## config.mk

```make
export PLATFORM = ihp-sg13g2
export DESIGN_NAME = muldiv_sequencer
export DESIGN_NICKNAME = d
export VERILOG_FILES = /design/src/rtl/muldiv_sequencer_pkg.sv /design/src/rtl/muldiv_datapath.sv /design/src/rtl/muldiv_sequencer.sv
export SDC_FILE = /design/constraint.sdc
export NUM_CORES = 1
export LEC_CHECK = 0
export ABC_AREA = 1
export BUFFER_PORTS_ARGS = -buffer_cell sg13g2_buf_2
export CORE_MARGIN = 20
export CORE_UTILIZATION = 64
export DETAILED_ROUTE_END_ITERATION = 12
export GPL_TIMING_DRIVEN = 0
export PLACE_DENSITY = 0.84
export RECOVER_POWER = 100
export SETUP_SLACK_MARGIN = 0.5
export SYNTH_ARGS = -nofsm -noshare
export SYNTH_HDL_FRONTEND = slang
export SYNTH_SLANG_ARGS = --single-unit
```

## constraint.sdc

```tcl
create_clock -name clk -period 4.1 [get_ports clk]
set_input_delay 0.205 -clock clk [delete_from_list [all_inputs] [get_ports clk]]
set_output_delay 0.205 -clock clk [all_outputs]
set_load 0.005 [all_outputs]
```

## src/rtl/muldiv_sequencer_pkg.sv

```systemverilog
// Shared encodings for the RV32M multiply/divide sequencer: funct3 op codes,
// FSM state encoding and operand-signedness helpers.
package muldiv_sequencer_pkg;

  localparam logic [2:0] MD_MUL    = 3'b000;
  localparam logic [2:0] MD_MULH   = 3'b001;
  localparam logic [2:0] MD_MULHSU = 3'b010;
  localparam logic [2:0] MD_MULHU  = 3'b011;
  localparam logic [2:0] MD_DIV    = 3'b100;
  localparam logic [2:0] MD_DIVU   = 3'b101;
  localparam logic [2:0] MD_REM    = 3'b110;
  localparam logic [2:0] MD_REMU   = 3'b111;

  localparam logic [6:0] MD_FUNCT7 = 7'b0000001;

  typedef enum logic [1:0] {
    S_IDLE = 2'd0,
    S_BUSY = 2'd1,
    S_DONE = 2'd2
  } state_t;

  function automatic logic is_m_op(input logic [6:0] funct7);
    return funct7 == MD_FUNCT7;
  endfunction

  function automatic logic a_is_signed(input logic [2:0] f3);
    return (f3 == MD_MUL) || (f3 == MD_MULH) || (f3 == MD_MULHSU) ||
           (f3 == MD_DIV) || (f3 == MD_REM);
  endfunction

  function automatic logic b_is_signed(input logic [2:0] f3);
    return (f3 == MD_MUL) || (f3 == MD_MULH) || (f3 == MD_DIV) || (f3 == MD_REM);
  endfunction

endpackage

```

## src/rtl/muldiv_datapath.sv

```systemverilog
// Shift-add multiplier / restoring divider datapath working on operand magnitudes,
// with sign fix-up applied as the final iteration is registered.
module muldiv_datapath #(
  parameter int XLEN = 32
) (
  input  logic            clk,
  input  logic            rst,
  input  logic            load,
  input  logic            step,
  input  logic            finish,
  input  logic [2:0]      funct3,
  input  logic [XLEN-1:0] op_a,
  input  logic [XLEN-1:0] op_b,
  output logic            special,
  output logic [XLEN-1:0] result
);
  import muldiv_sequencer_pkg::*;

  logic [2:0]        op_q;
  logic              neg_q, neg_r;
  logic [XLEN-1:0]   dvs;
  logic [2*XLEN-1:0] acc, acc_nxt, prod_fix;

  logic              sa, sb, div_zero, ovf;
  logic [XLEN-1:0]   abs_a, abs_b, spec_val, res_fix, quo, rem;
  logic [XLEN:0]     sum, rsh, diff;

  always_comb begin
    sa       = a_is_signed(funct3) & op_a[XLEN-1];
    sb       = b_is_signed(funct3) & op_b[XLEN-1];
    abs_a    = sa ? -op_a : op_a;
    abs_b    = sb ? -op_b : op_b;
    div_zero = funct3[2] && (op_b == '0);
    ovf      = ((funct3 == MD_DIV) || (funct3 == MD_REM)) &&
               (op_a == {1'b1, {(XLEN-1){1'b0}}}) && (op_b == '1);
    special  = div_zero | ovf;
    // funct3[1] separates REM/REMU from DIV/DIVU
    if (div_zero) spec_val = funct3[1] ? op_a : '1;
    else          spec_val = funct3[1] ? '0 : op_a;
  end

  always_comb begin
    sum  = {1'b0, acc[2*XLEN-1:XLEN]} + (acc[0] ? {1'b0, dvs} : '0);
    rsh  = {acc[2*XLEN-1:XLEN], acc[XLEN-1]};
    diff = rsh - {1'b0, dvs};
    if (!op_q[2])
      acc_nxt = {sum, acc[XLEN-1:1]};
    else if (!diff[XLEN])
      acc_nxt = {diff[XLEN-1:0], acc[XLEN-2:0], 1'b1};
    else
      acc_nxt = {rsh[XLEN-1:0], acc[XLEN-2:0], 1'b0};

    prod_fix = neg_q ? -acc_nxt : acc_nxt;
    quo      = neg_q ? -acc_nxt[XLEN-1:0] : acc_nxt[XLEN-1:0];
    rem      = neg_r ? -acc_nxt[2*XLEN-1:XLEN] : acc_nxt[2*XLEN-1:XLEN];
    case (op_q)
      MD_MUL:                       res_fix = prod_fix[XLEN-1:0];
      MD_MULH, MD_MULHSU, MD_MULHU: res_fix = prod_fix[2*XLEN-1:XLEN];
      MD_DIV, MD_DIVU:              res_fix = quo;
      MD_REM, MD_REMU:              res_fix = rem;
      default:                      res_fix = '0;
    endcase
  end

  always_ff @(posedge clk) begin
    if (rst) begin
      op_q   <= '0;
      neg_q  <= 1'b0;
      neg_r  <= 1'b0;
      dvs    <= '0;
      acc    <= '0;
      result <= '0;
    end else if (load) begin
      op_q  <= funct3;
      neg_q <= sa ^ sb;
      neg_r <= sa;
      if (funct3[2]) begin
        dvs <= abs_b;
        acc <= {{XLEN{1'b0}}, abs_a};
      end else begin
        dvs <= abs_a;
        acc <= {{XLEN{1'b0}}, abs_b};
      end
      if (special) result <= spec_val;
    end else if (step) begin
      acc <= acc_nxt;
      if (finish) result <= res_fix;
    end
  end

endmodule

```

## src/rtl/muldiv_sequencer.sv

```systemverilog
// RV32M iterative multiply/divide sequencer: stalls EX for a fixed XLEN-cycle run
// and pulses done_out with a registered result.
//   state  | meaning
//   S_IDLE | waiting for an M-op; accepts when valid_in & ~flush
//   S_BUSY | one multiply/divide iteration per cycle, counter 0..XLEN-1
//   S_DONE | result_out valid, done_out pulses, pipeline advances
module muldiv_sequencer #(
  parameter int XLEN = 32
) (
  input  logic            clk,
  input  logic            rst,
  input  logic            valid_in,
  input  logic [2:0]      funct3,
  input  logic [XLEN-1:0] op_a,
  input  logic [XLEN-1:0] op_b,
  input  logic            flush,
  output logic            stall_out,
  output logic            done_out,
  output logic [XLEN-1:0] result_out
);
  import muldiv_sequencer_pkg::*;

  localparam int             CW   = $clog2(XLEN) + 1;
  localparam logic [CW-1:0]  LAST = CW'(XLEN - 1);

  state_t        state, state_nxt;
  logic [CW-1:0] cnt, cnt_nxt;
  logic          load, step, finish, special;

  always_ff @(posedge clk) begin
    if (rst) begin
      state <= S_IDLE;
      cnt   <= '0;
    end else begin
      state <= state_nxt;
      cnt   <= cnt_nxt;
    end
  end

  always_comb begin
    state_nxt = state;
    cnt_nxt   = cnt;
    load      = 1'b0;
    step      = 1'b0;
    finish    = 1'b0;
    stall_out = 1'b0;
    done_out  = 1'b0;
    case (state)
      S_IDLE: begin
        if (valid_in && !flush) begin
          stall_out = 1'b1;
          load      = 1'b1;
          cnt_nxt   = '0;
          state_nxt = special ? S_DONE : S_BUSY;
        end
      end
      S_BUSY: begin
        stall_out = 1'b1;
        if (flush) begin
          state_nxt = S_IDLE;
        end else begin
          step    = 1'b1;
          cnt_nxt = cnt + CW'(1);
          if (cnt == LAST) begin
            finish    = 1'b1;
            state_nxt = S_DONE;
          end
        end
      end
      S_DONE: begin
        // a flushed op must not be written back
        done_out  = !flush;
        state_nxt = S_IDLE;
      end
      default: state_nxt = S_IDLE;
    endcase
  end

  muldiv_datapath #(.XLEN(XLEN)) u_dp (
    .clk     (clk),
    .rst     (rst),
    .load    (load),
    .step    (step),
    .finish  (finish),
    .funct3  (funct3),
    .op_a    (op_a),
    .op_b    (op_b),
    .special (special),
    .result  (result_out)
  );

endmodule

```

==> flow_metrics.env, run 1 <==
export IMPL_yosys_warnings=1
export IMPL_pwr_share_clk=0.315
export IMPL_yosys_mux_area_fraction=0
export IMPL_dp_cells=2862
export IMPL_dp_slack_ps=-1320
export IMPL_grt_setup_unrepaired="yes"
export IMPL_drv_fanout=1
export IMPL_clk_pin_slew_worst_paths_ps=40
export IMPL_ctsHoldBuffers=0
export IMPL_ys_seq_area_frac=0.240
export IMPL_final_net_count=3496
export IMPL_clk_latency_ps=410
export IMPL_avgRoutedWirePerCell_um=39.8
export IMPL_cp_max_fo=5
export IMPL_tap_cell_count=0
export IMPL_critPathKind="reg -> reg"
export IMPL_fp_dieArea_um2=63500
export IMPL_synth_seq_cells=141
export IMPL_status="complete, but fails checks"
export IMPL_period_share=1.36
export IMPL_clock_sinks=141
export IMPL_fin_skew_ps=28.8
export IMPL_hold_class="in -> reg"
export IMPL_rows=55
export IMPL_dr_pass1_iters=13
export IMPL_die_w_um=252
export IMPL_mostFrequentLayoutCells="660 x buf_1, 289 x nor2_1, 256 x a21oi_1"
export IMPL_grt_pass1_vias=20900
export IMPL_initial_utilization=0.654
export IMPL_cp_arrival_ps=5840
export IMPL_wl_metal4_um=39100
export IMPL_avgSynthCellArea_um2=11.4
export IMPL_core_um2=44000
export IMPL_root_buffer="buf_8"
export IMPL_max_freq_mhz=179
export IMPL_wl_metal2_um=44100
export IMPL_h_tree_depth=5
export IMPL_ys_flop_type="dfrbpq_1"
export IMPL_io_pins=105
export IMPL_n_antenna_cell=0
export IMPL_power_switching_mw=1.96
export IMPL_ir_worst_vdd_uv=4620
export IMPL_finalWirelength_um=137000
export IMPL_drc=3
export IMPL_placed_area_um2=31400
export IMPL_grt_max_degree=17
export IMPL_drv_cap=0
export IMPL_setup_tns_ps=-42120
export IMPL_leakage_nw=743
export IMPL_grt_use_total=0.216
export IMPL_cp_end_kind="flop"
export IMPL_wl_metal3_um=45200
export IMPL_vias_per_cell=7.95
export IMPL_hold_viol_final=0
export IMPL_synth_area_leaders="dfrbpq_1 24%, a21oi_1 9.4%, nand2_1 8.4%, nor2_1 8.1%, o21ai_1 7.0%"
export IMPL_p_int_mw=3.88
export IMPL_hold_ws_ps=38.8
export IMPL_r2r_slack_ps=-1470
export IMPL_cts_tree="built"
export IMPL_crit_top_cell="buf_1"
export IMPL_slew_viol_final=0
export IMPL_synth_comb_area_leader="simple AND/OR/NAND/NOR gates"
export IMPL_cpPeakStageDelay_ps=260
export IMPL_drive_above_1_share=0.188
export IMPL_synth_area_um2=28800
export IMPL_relSlewSlack=0.854
export IMPL_violations="design-rule violations, max-fanout violations, negative setup slack"
export IMPL_vias=27300
export IMPL_chipHeight_um=252
export IMPL_p_total_mw=5.84
export IMPL_synth_xor_area_frac=0.0631
export IMPL_comb_power_share=0.348
export IMPL_cp_slowest_cell="dfrbpq_2"
export IMPL_synth_simple_area_share=0.334
export IMPL_gp_congestion=0.608
export IMPL_crit_required_ps=4370
export IMPL_place_hpwl_um=78300
export IMPL_synth_top_cell_area_share=0.240
export IMPL_io_buffers=73
export IMPL_p_seq_frac=0.337
export IMPL_antenna_found_initial=0
export IMPL_sw_frac_of_total=0.335
export IMPL_cts_buffers=49
export IMPL_power_density_nw_per_um2=151
export IMPL_syn_instance_count=2523
export IMPL_synth_compound_area_frac=0.221
export IMPL_yosys_area_top_type="dfrbpq_1"
export IMPL_drt_iter0_drc=5632
export IMPL_fin_util=0.877
export IMPL_critPathLaunchType="flop"
export IMPL_synth_cell_types=36
export IMPL_syn2layout_area_growth_pct=34.2
export IMPL_period_needed_ps=5570
export IMPL_post_layout_nonfiller_instances=3436
export IMPL_worstMarginPinSlew_ps=367
export IMPL_grt_pass1_wl_um=156000
export IMPL_final_common_cell="buf_1"
export IMPL_setup_violations=44
export IMPL_ant_nets=0
export IMPL_fill_cells=1264
export IMPL_final_area_um2=38600
export IMPL_grt_overflow=0
export IMPL_finalWorstSetupSlack_ps=-1470
export IMPL_clk_path_buf_depth=3
-- cell families (layout without fill, tap and decap cells) --
kind of cell / after synthesis / in the layout
xor+xnor: 125 / 125
simple gates: 1139 / 1139
flops: 141 / 141
other cells: 1 / 141
compound gates: 651 / 651
buf+inv: 466 / 1239
-- cells in the mapped netlist (11+ instances only) --
| cell | number |
|---|---|
| a21o_1 | 23 |
| a21oi_1 | 299 |
| a221oi_1 | 44 |
| a22oi_1 | 57 |
| buf_1 | 133 |
| buf_4 | 12 |
| buf_8 | 40 |
| dfrbpq_1 | 141 |
| inv_1 | 235 |
| inv_2 | 26 |
| nand2_1 | 332 |
| nand2_2 | 73 |
| nand2b_1 | 84 |
| nand3_1 | 114 |
| nand3b_1 | 24 |
| nand4_1 | 15 |
| nor2_1 | 322 |
| nor2_2 | 24 |
| nor2b_1 | 31 |
| nor3_1 | 81 |
| nor3_2 | 11 |
| o21ai_1 | 222 |
| xnor2_1 | 91 |
| xor2_1 | 34 |
-- sequential cells by signal, summed over array words and instances (netlist names) --
signal and flops:
cnt 6, state 2, u_dp.acc 64, u_dp.dvs 32
u_dp.neg_q 1, u_dp.neg_r 1, u_dp.op_q 3, u_dp.result 32
-- worst paths after layout --
check	from	end	cells after the start
max	u_dp.acc[32]	u_dp.result[11]	58
min	funct3[0]	u_dp.op_q[0]	3
max reg2reg	u_dp.acc[32]	u_dp.result[11]	58
min reg2reg	cnt[5]	cnt[5]	2
-- final cells by class --
type / instances / area (µm²) / share of cell area
Multi-Input combinational cell: 1915 / 18500 / 0.479
Sequential cell: 141 / 6910 / 0.179
Timing Repair Buffer: 711 / 6260 / 0.162
Buffer: 201 / 2680 / 0.0695
Inverter: 265 / 1640 / 0.0424
Clock buffer: 49 / 1500 / 0.0390
Tie cell: 141 / 1020 / 0.0265
Clock inverter: 13 / 70.8 / 0.00183
-- layer usage --
metal	vias to the layer above	GRT usage	part of all wire
Metal5	-	0.0173	0.060
Metal4	1338	0.0938	0.29
Metal3	4439	0.300	0.33
Metal2	11500	0.484	0.32
Metal1	10100	-	-
-- what timing repair did --
action | CTS | global route
setup buffers | 323 | 189
hold endpoints to repair | 0 | 0
pin swaps | 87 | 116
cloned | 0 | 0
gates resized for setup | 129 | 250
endpoints found under the setup margin | 62 | 62
-- critical path: cells and delay by family (launching register included) --
family | cells | cell delay (ps)
flops | 1 | 260
xor+xnor | 1 | 110
simple gates | 9 | 870
compound gates | 6 | 750
buf+inv | 42 | 3400
-- power groups by stage --
| stage | clock (mW) | sequential (mW) | combinational (mW) |
|---|---|---|---|
| final | 1.84 | 1.97 | 2.03 |
| after detailed placement | 0 | 1.98 | 1.18 |
| after global placement | 0 | 1.97 | 1.10 |
| after floorplan | 0 | 1.96 | 0.792 |
| after global routing | 1.87 | 1.97 | 2.05 |
| after CTS | 1.72 | 1.96 | 1.47 |
Power figures use the tool's default switching activity.
==> run 2: changes to the inputs <==
- CORE_UTILIZATION: 64 -> 40
- PLACE_DENSITY: 0.84 -> unset
==> run 2 against run 1 <==
  * The flow finishes with violations (max-fanout violations, negative setup slack)
  * Cell count decreased by 1.3%
  * Die area increased by 50%
  * Critical path depth decreased by 2
  * Hold slack improved by 31 ps
  * Combinational power decreased by 7%
  * Clock power decreased by 4%
  * Non-clock buffer count decreased by 45
  * Count of clock-buffer cells in the layout unchanged
  * Largest cell class unchanged
==> flow_metrics.env, run 2 (synthesis gave the netlist of run 1 again) <==
export IMPL_tap_cell_count=0
export IMPL_mostFrequentLayoutCells="668 x buf_1, 303 x nor2_1, 262 x nand2_1"
export IMPL_crit_required_ps=4350
export IMPL_clk_path_buf_depth=3
export IMPL_cp_arrival_ps=5000
export IMPL_top_regs="u_dp.acc x64, u_dp.dvs x32, u_dp.result x32"
export IMPL_clk_latency_ps=380
export IMPL_relSlewSlack=0.815
export IMPL_antenna_found_initial=0
export IMPL_drv_cap=0
export IMPL_vias=22300
export IMPL_grt_pass1_wl_um=153000
export IMPL_h_tree_depth=5
export IMPL_cp_max_fo=5
export IMPL_cp_end_kind="flop"
export IMPL_multi_input_area_um2=18400
export IMPL_setup_violations=33
export IMPL_cpPeakStageDelay_ps=190
export IMPL_syn2layout_area_growth_pct=31.4
export IMPL_wl_metal4_um=18300
export IMPL_drv_fanout=1
export IMPL_gp_congestion=0.594
export IMPL_fill_cells=4229
export IMPL_max_freq_mhz=210
export IMPL_io_pins=105
export IMPL_worstMarginPinSlew_ps=465
export IMPL_fp_dieArea_um2=95000
export IMPL_hold_class="in -> reg"
export IMPL_n_antenna_cell=0
export IMPL_slew_viol_final=0
export IMPL_vias_per_cell=6.58
export IMPL_largest_register="u_dp.acc"
export IMPL_crit_top_cell="buf_1"
export IMPL_grt_max_degree=17
export IMPL_core_um2=70900
export IMPL_grt_overflow=0
export IMPL_drc=0
export IMPL_finalWorstSetupSlack_ps=-655
export IMPL_cp_top_family="buffers and inverters"
export IMPL_cp_slowest_cell="dfrbpq_1"
export IMPL_drive_above_1_share=0.168
export IMPL_power_density_nw_per_um2=148
export IMPL_critPathLaunchType="flop"
export IMPL_final_common_cell="buf_1"
export IMPL_fin_skew_ps=9.64
export IMPL_critPathKind="reg -> reg"
export IMPL_grt_pass1_vias=19700
export IMPL_register_area_um2=6910
export IMPL_startpoint="u_dp.dvs[0]"
export IMPL_place_hpwl_um=84600
export IMPL_period_share=1.16
export IMPL_setup_tns_ps=-16630
export IMPL_cp_buffers_inverters=33
export IMPL_leakage_nw=2280
export IMPL_clock_sinks=141
export IMPL_violations="max-fanout violations, negative setup slack"
export IMPL_io_buffers=73
export IMPL_hold_viol_final=0
export IMPL_period_needed_ps=4760
export IMPL_dr_pass1_iters=5
export IMPL_finalWirelength_um=111000
export IMPL_initial_utilization=0.406
export IMPL_rows=70
export IMPL_grt_setup_unrepaired="yes"
export IMPL_grt_use_total=0.145
export IMPL_cts_tree="built"
export IMPL_worstHoldStart="funct3[0]"
export IMPL_wl_metal2_um=45200
export IMPL_largest_reg_flops=64
export IMPL_drt_iter0_drc=2406
export IMPL_ctsHoldBuffers=0
export IMPL_die_w_um=308
export IMPL_wl_metal3_um=45600
export IMPL_clk_pin_slew_worst_paths_ps=30
export IMPL_root_buffer="buf_8"
export IMPL_p_total_mw=5.61
export IMPL_chipHeight_um=308
export IMPL_avgRoutedWirePerCell_um=32.6
export IMPL_cts_buffers=49
export IMPL_status="complete, but fails checks"
export IMPL_fin_util=0.534
export IMPL_r2r_start="u_dp.dvs[0]"
export IMPL_ant_nets=0
export IMPL_final_net_count=3451
export IMPL_ir_worst_vdd_uv=5220
## run 2: per-stage QoR
step | cell area [µm²] | setup slack [ps] | cells | hold slack, ps
2_1_floorplan | 29800 | 637 | 2663 | 279
3_3_place_gp | 30400 | -429 | 2736 | 297
3_5_place_dp | 31400 | -1310 | 2862 | 305
4_1_cts | 36000 | -169 | 3247 | 27.9
5_1_grt | 37800 | -936 | 3391 | 28.3
6_report | 37800 | -655 | 3391 | 70.1
## run 2: worst paths after layout
check	endpoint	slack (ps)	depth (start not counted)
worst max-delay path	u_dp.result[23]	-660	56
worst min-delay path	u_dp.op_q[0]	70	3
worst max register to register	u_dp.result[23]	-660	56
worst min register to register	u_dp.result[1]	320	2
## run 2: layout make-up
class | instances | area share
Multi-Input combinational cell | 1915 | 0.488
Buffer | 201 | 0.0700
Sequential cell | 141 | 0.183
Clock buffer | 49 | 0.0398
Tie cell | 141 | 0.0271
Clock inverter | 13 | 0.00187
Inverter | 265 | 0.0430
Timing Repair Buffer | 666 | 0.148
## run 2: report_power, final
| group | switching (mW) | internal (mW) |
|---|---|---|
| logic | 1.09 | 0.795 |
| clock network | 0.586 | 1.17 |
| registers | 0.0318 | 1.93 |
## run 2: layer usage
metal / vias to the layer above / share of wire / GRT usage
Metal1: 9963 / - / -
Metal2: 10200 / 0.41 / 0.331
Metal3: 2005 / 0.41 / 0.219
Metal4: 146 / 0.17 / 0.0414
Metal5: - / 0.014 / 0.00334
## run 2: worst register-to-register path: cells and delay by family (launching register included)
kind / cells / stage delay [ps]
buffers and inverters: 33 / 2330
AND/OR/NAND/NOR: 15 / 1360
AO/OA/AOI/OAI: 7 / 620
flip-flops: 1 / 190
XOR/XNOR: 1 / 150
## run 2: timing repair
action / 4_1_cts / 5_1_grt
endpoints found under the hold margin: 0 / 0
setup buffers: 323 / 144
endpoints found under the setup margin: 63 / 50
cloned: 0 / 0
pin swaps: 95 / 119
resized for setup: 136 / 201
==> run 3: changes to the inputs <==
- CORE_UTILIZATION: 40 -> 52
- PLACE_DENSITY: unset -> 0.7
- SETUP_SLACK_MARGIN: 0.5 -> unset
==> run 3 against run 2 <==
  * The flow still finishes with violations (max-fanout violations, negative setup slack)
  * Utilization is 16 points higher
  * Via count is 1.9% higher
  * Non-clock buffer count is 7 higher
  * Sequential share of layout area hardly changed
  * Hold slack worse by 8.7 ps
  * Maximum frequency is 2.9% higher
  * Count of clock-buffer cells in the layout stayed put
  * Clock power hardly changed
  * Sequential cell count stayed put
  * Global-route usage is 3.9 points higher
  * Critical endpoint is now u_dp.result[20]
  * Largest power group unchanged
  * Highest routed layer unchanged
==> flow_metrics.env, run 3 (synthesis gave the netlist of run 1 again) <==
export IMPL_cp_arrival_ps=4880
export IMPL_ant_nets=0
export IMPL_drive_above_1_share=0.157
export IMPL_clock_sinks=141
export IMPL_final_common_cell="buf_1"
export IMPL_core_um2=54100
export IMPL_io_pins=105
export IMPL_dp_cells=2862
export IMPL_cts_tree="built"
export IMPL_period_needed_ps=4620
export IMPL_h_tree_depth=5
export IMPL_post_layout_nonfiller_instances=3398
export IMPL_chipHeight_um=275
export IMPL_n_antenna_cell=0
export IMPL_vias=22700
export IMPL_io_buffers=73
export IMPL_relSlewSlack=0.816
export IMPL_leakage_nw=1270
export IMPL_ir_worst_vdd_uv=11000
export IMPL_grt_overflow=0
export IMPL_cp_buffers_inverters=26
export IMPL_violations="max-fanout violations, negative setup slack"
export IMPL_grt_pass1_vias=20300
export IMPL_grt_max_degree=17
export IMPL_critPathLaunchType="flop"
export IMPL_crit_top_cell="buf_1"
export IMPL_fin_skew_ps=9.74
export IMPL_cp_end_kind="flop"
export IMPL_antenna_found_initial=0
export IMPL_clk_latency_ps=380
export IMPL_hold_viol_final=0
export IMPL_fp_dieArea_um2=75700
export IMPL_grt_setup_unrepaired="yes"
export IMPL_die_w_um=275
export IMPL_place_hpwl_um=81800
export IMPL_status="complete, but fails checks"
export IMPL_p_total_mw=5.58
export IMPL_top_regs="u_dp.acc x64, u_dp.dvs x32, u_dp.result x32"
export IMPL_crit_required_ps=4360
export IMPL_slew_viol_final=0
export IMPL_rows=61
export IMPL_cts_buffers=49
export IMPL_drv_cap=0
export IMPL_gp_congestion=0.604
export IMPL_finalWorstSetupSlack_ps=-522
export IMPL_largest_reg_flops=64
export IMPL_syn2layout_area_growth_pct=31.3
export IMPL_grt_use_total=0.184
export IMPL_cp_max_fo=4
export IMPL_worstMarginPinSlew_ps=460
export IMPL_max_freq_mhz=216
export IMPL_reg2reg_depth=51
export IMPL_clk_path_buf_depth=3
export IMPL_critPathKind="reg -> reg"
export IMPL_avgRoutedWirePerCell_um=32.4
export IMPL_setup_violations=32
export IMPL_cpPeakStageDelay_ps=190
export IMPL_grt_pass1_wl_um=157000
export IMPL_initial_utilization=0.531
export IMPL_tap_cell_count=0
export IMPL_hold_class="in -> reg"
export IMPL_period_share=1.13
export IMPL_clk_pin_slew_worst_paths_ps=30
export IMPL_drv_fanout=1
export IMPL_whs_path_depth=3
export IMPL_power_density_nw_per_um2=148
export IMPL_crit_cells=51
export IMPL_drc=0
export IMPL_drt_iter0_drc=2716
export IMPL_dr_pass1_iters=6
export IMPL_root_buffer="buf_8"
export IMPL_ctsHoldBuffers=0
export IMPL_cp_slowest_cell="o21ai_1"
export IMPL_finalWirelength_um=110000
export IMPL_mostFrequentLayoutCells="718 x buf_1, 283 x nor2_1, 274 x nand2_1"
export IMPL_final_net_count=3458
export IMPL_cp_top_family="buffers and inverters"
export IMPL_largest_register="u_dp.acc"
export IMPL_vias_per_cell=6.69
export IMPL_setup_tns_ps=-11730
run 3: metal layers:
layer / wire length (µm) / global-route usage / vias up
Metal1: - / - / 10000
Metal4: 19600 / 0.0445 / 170
Metal2: 44000 / 0.435 / 10200
Metal5: 1820 / 0.00373 / -
Metal3: 44700 / 0.273 / 2368
run 3: tightest hold or removal path, stage by stage:
cell     delay [ps]
buf_2            80
nand2_1          50
a21oi_1          60
run 3: path summary, 6_finish.rpt:
kind / from / endpoint / slack (ps)
max: u_dp.acc[31] / u_dp.result[20] / -520
min: op_a[0] / u_dp.dvs[0] / 60
max reg2reg: u_dp.acc[31] / u_dp.result[20] / -520
min reg2reg: cnt[3] / cnt[3] / 310
run 3: where the power goes:
part           total (mW)  switching (mW)  internal, mW
logic                1.87            1.09         0.779
clock network        1.75           0.585          1.17
registers            1.96          0.0323          1.93
total                5.58            1.71          3.87
run 3: timing repair:
item,CTS,global route
pin swaps,86,144
cloned,0,0
gates resized for setup,112,153
setup buffers,460,145
hold endpoints to repair,0,0
setup endpoints to repair,42,39
run 3: layout make-up:
type	count	area (µm²)
Multi-Input combinational cell	1915	18400
Fill cell	2783	16400
Sequential cell	141	6910
Timing Repair Buffer	675	5600
Buffer	199	2590
Inverter	265	1620
Clock buffer	49	1500
Tie cell	141	1020
Clock inverter	13	70.8
run 3: stage by stage:
stage          worst slack (ps)  hold WS [ps]  cell area (µm²)   util
3_3_place_gp               -401           299            30400  0.563
2_1_floorplan               637           279            29800      -
5_1_grt                    -836          24.5            37800  0.698
6_report                   -522          61.4            37800  0.698
3_5_place_dp              -1370           305            31400  0.579
4_1_cts                   -85.9          24.4            36700  0.679
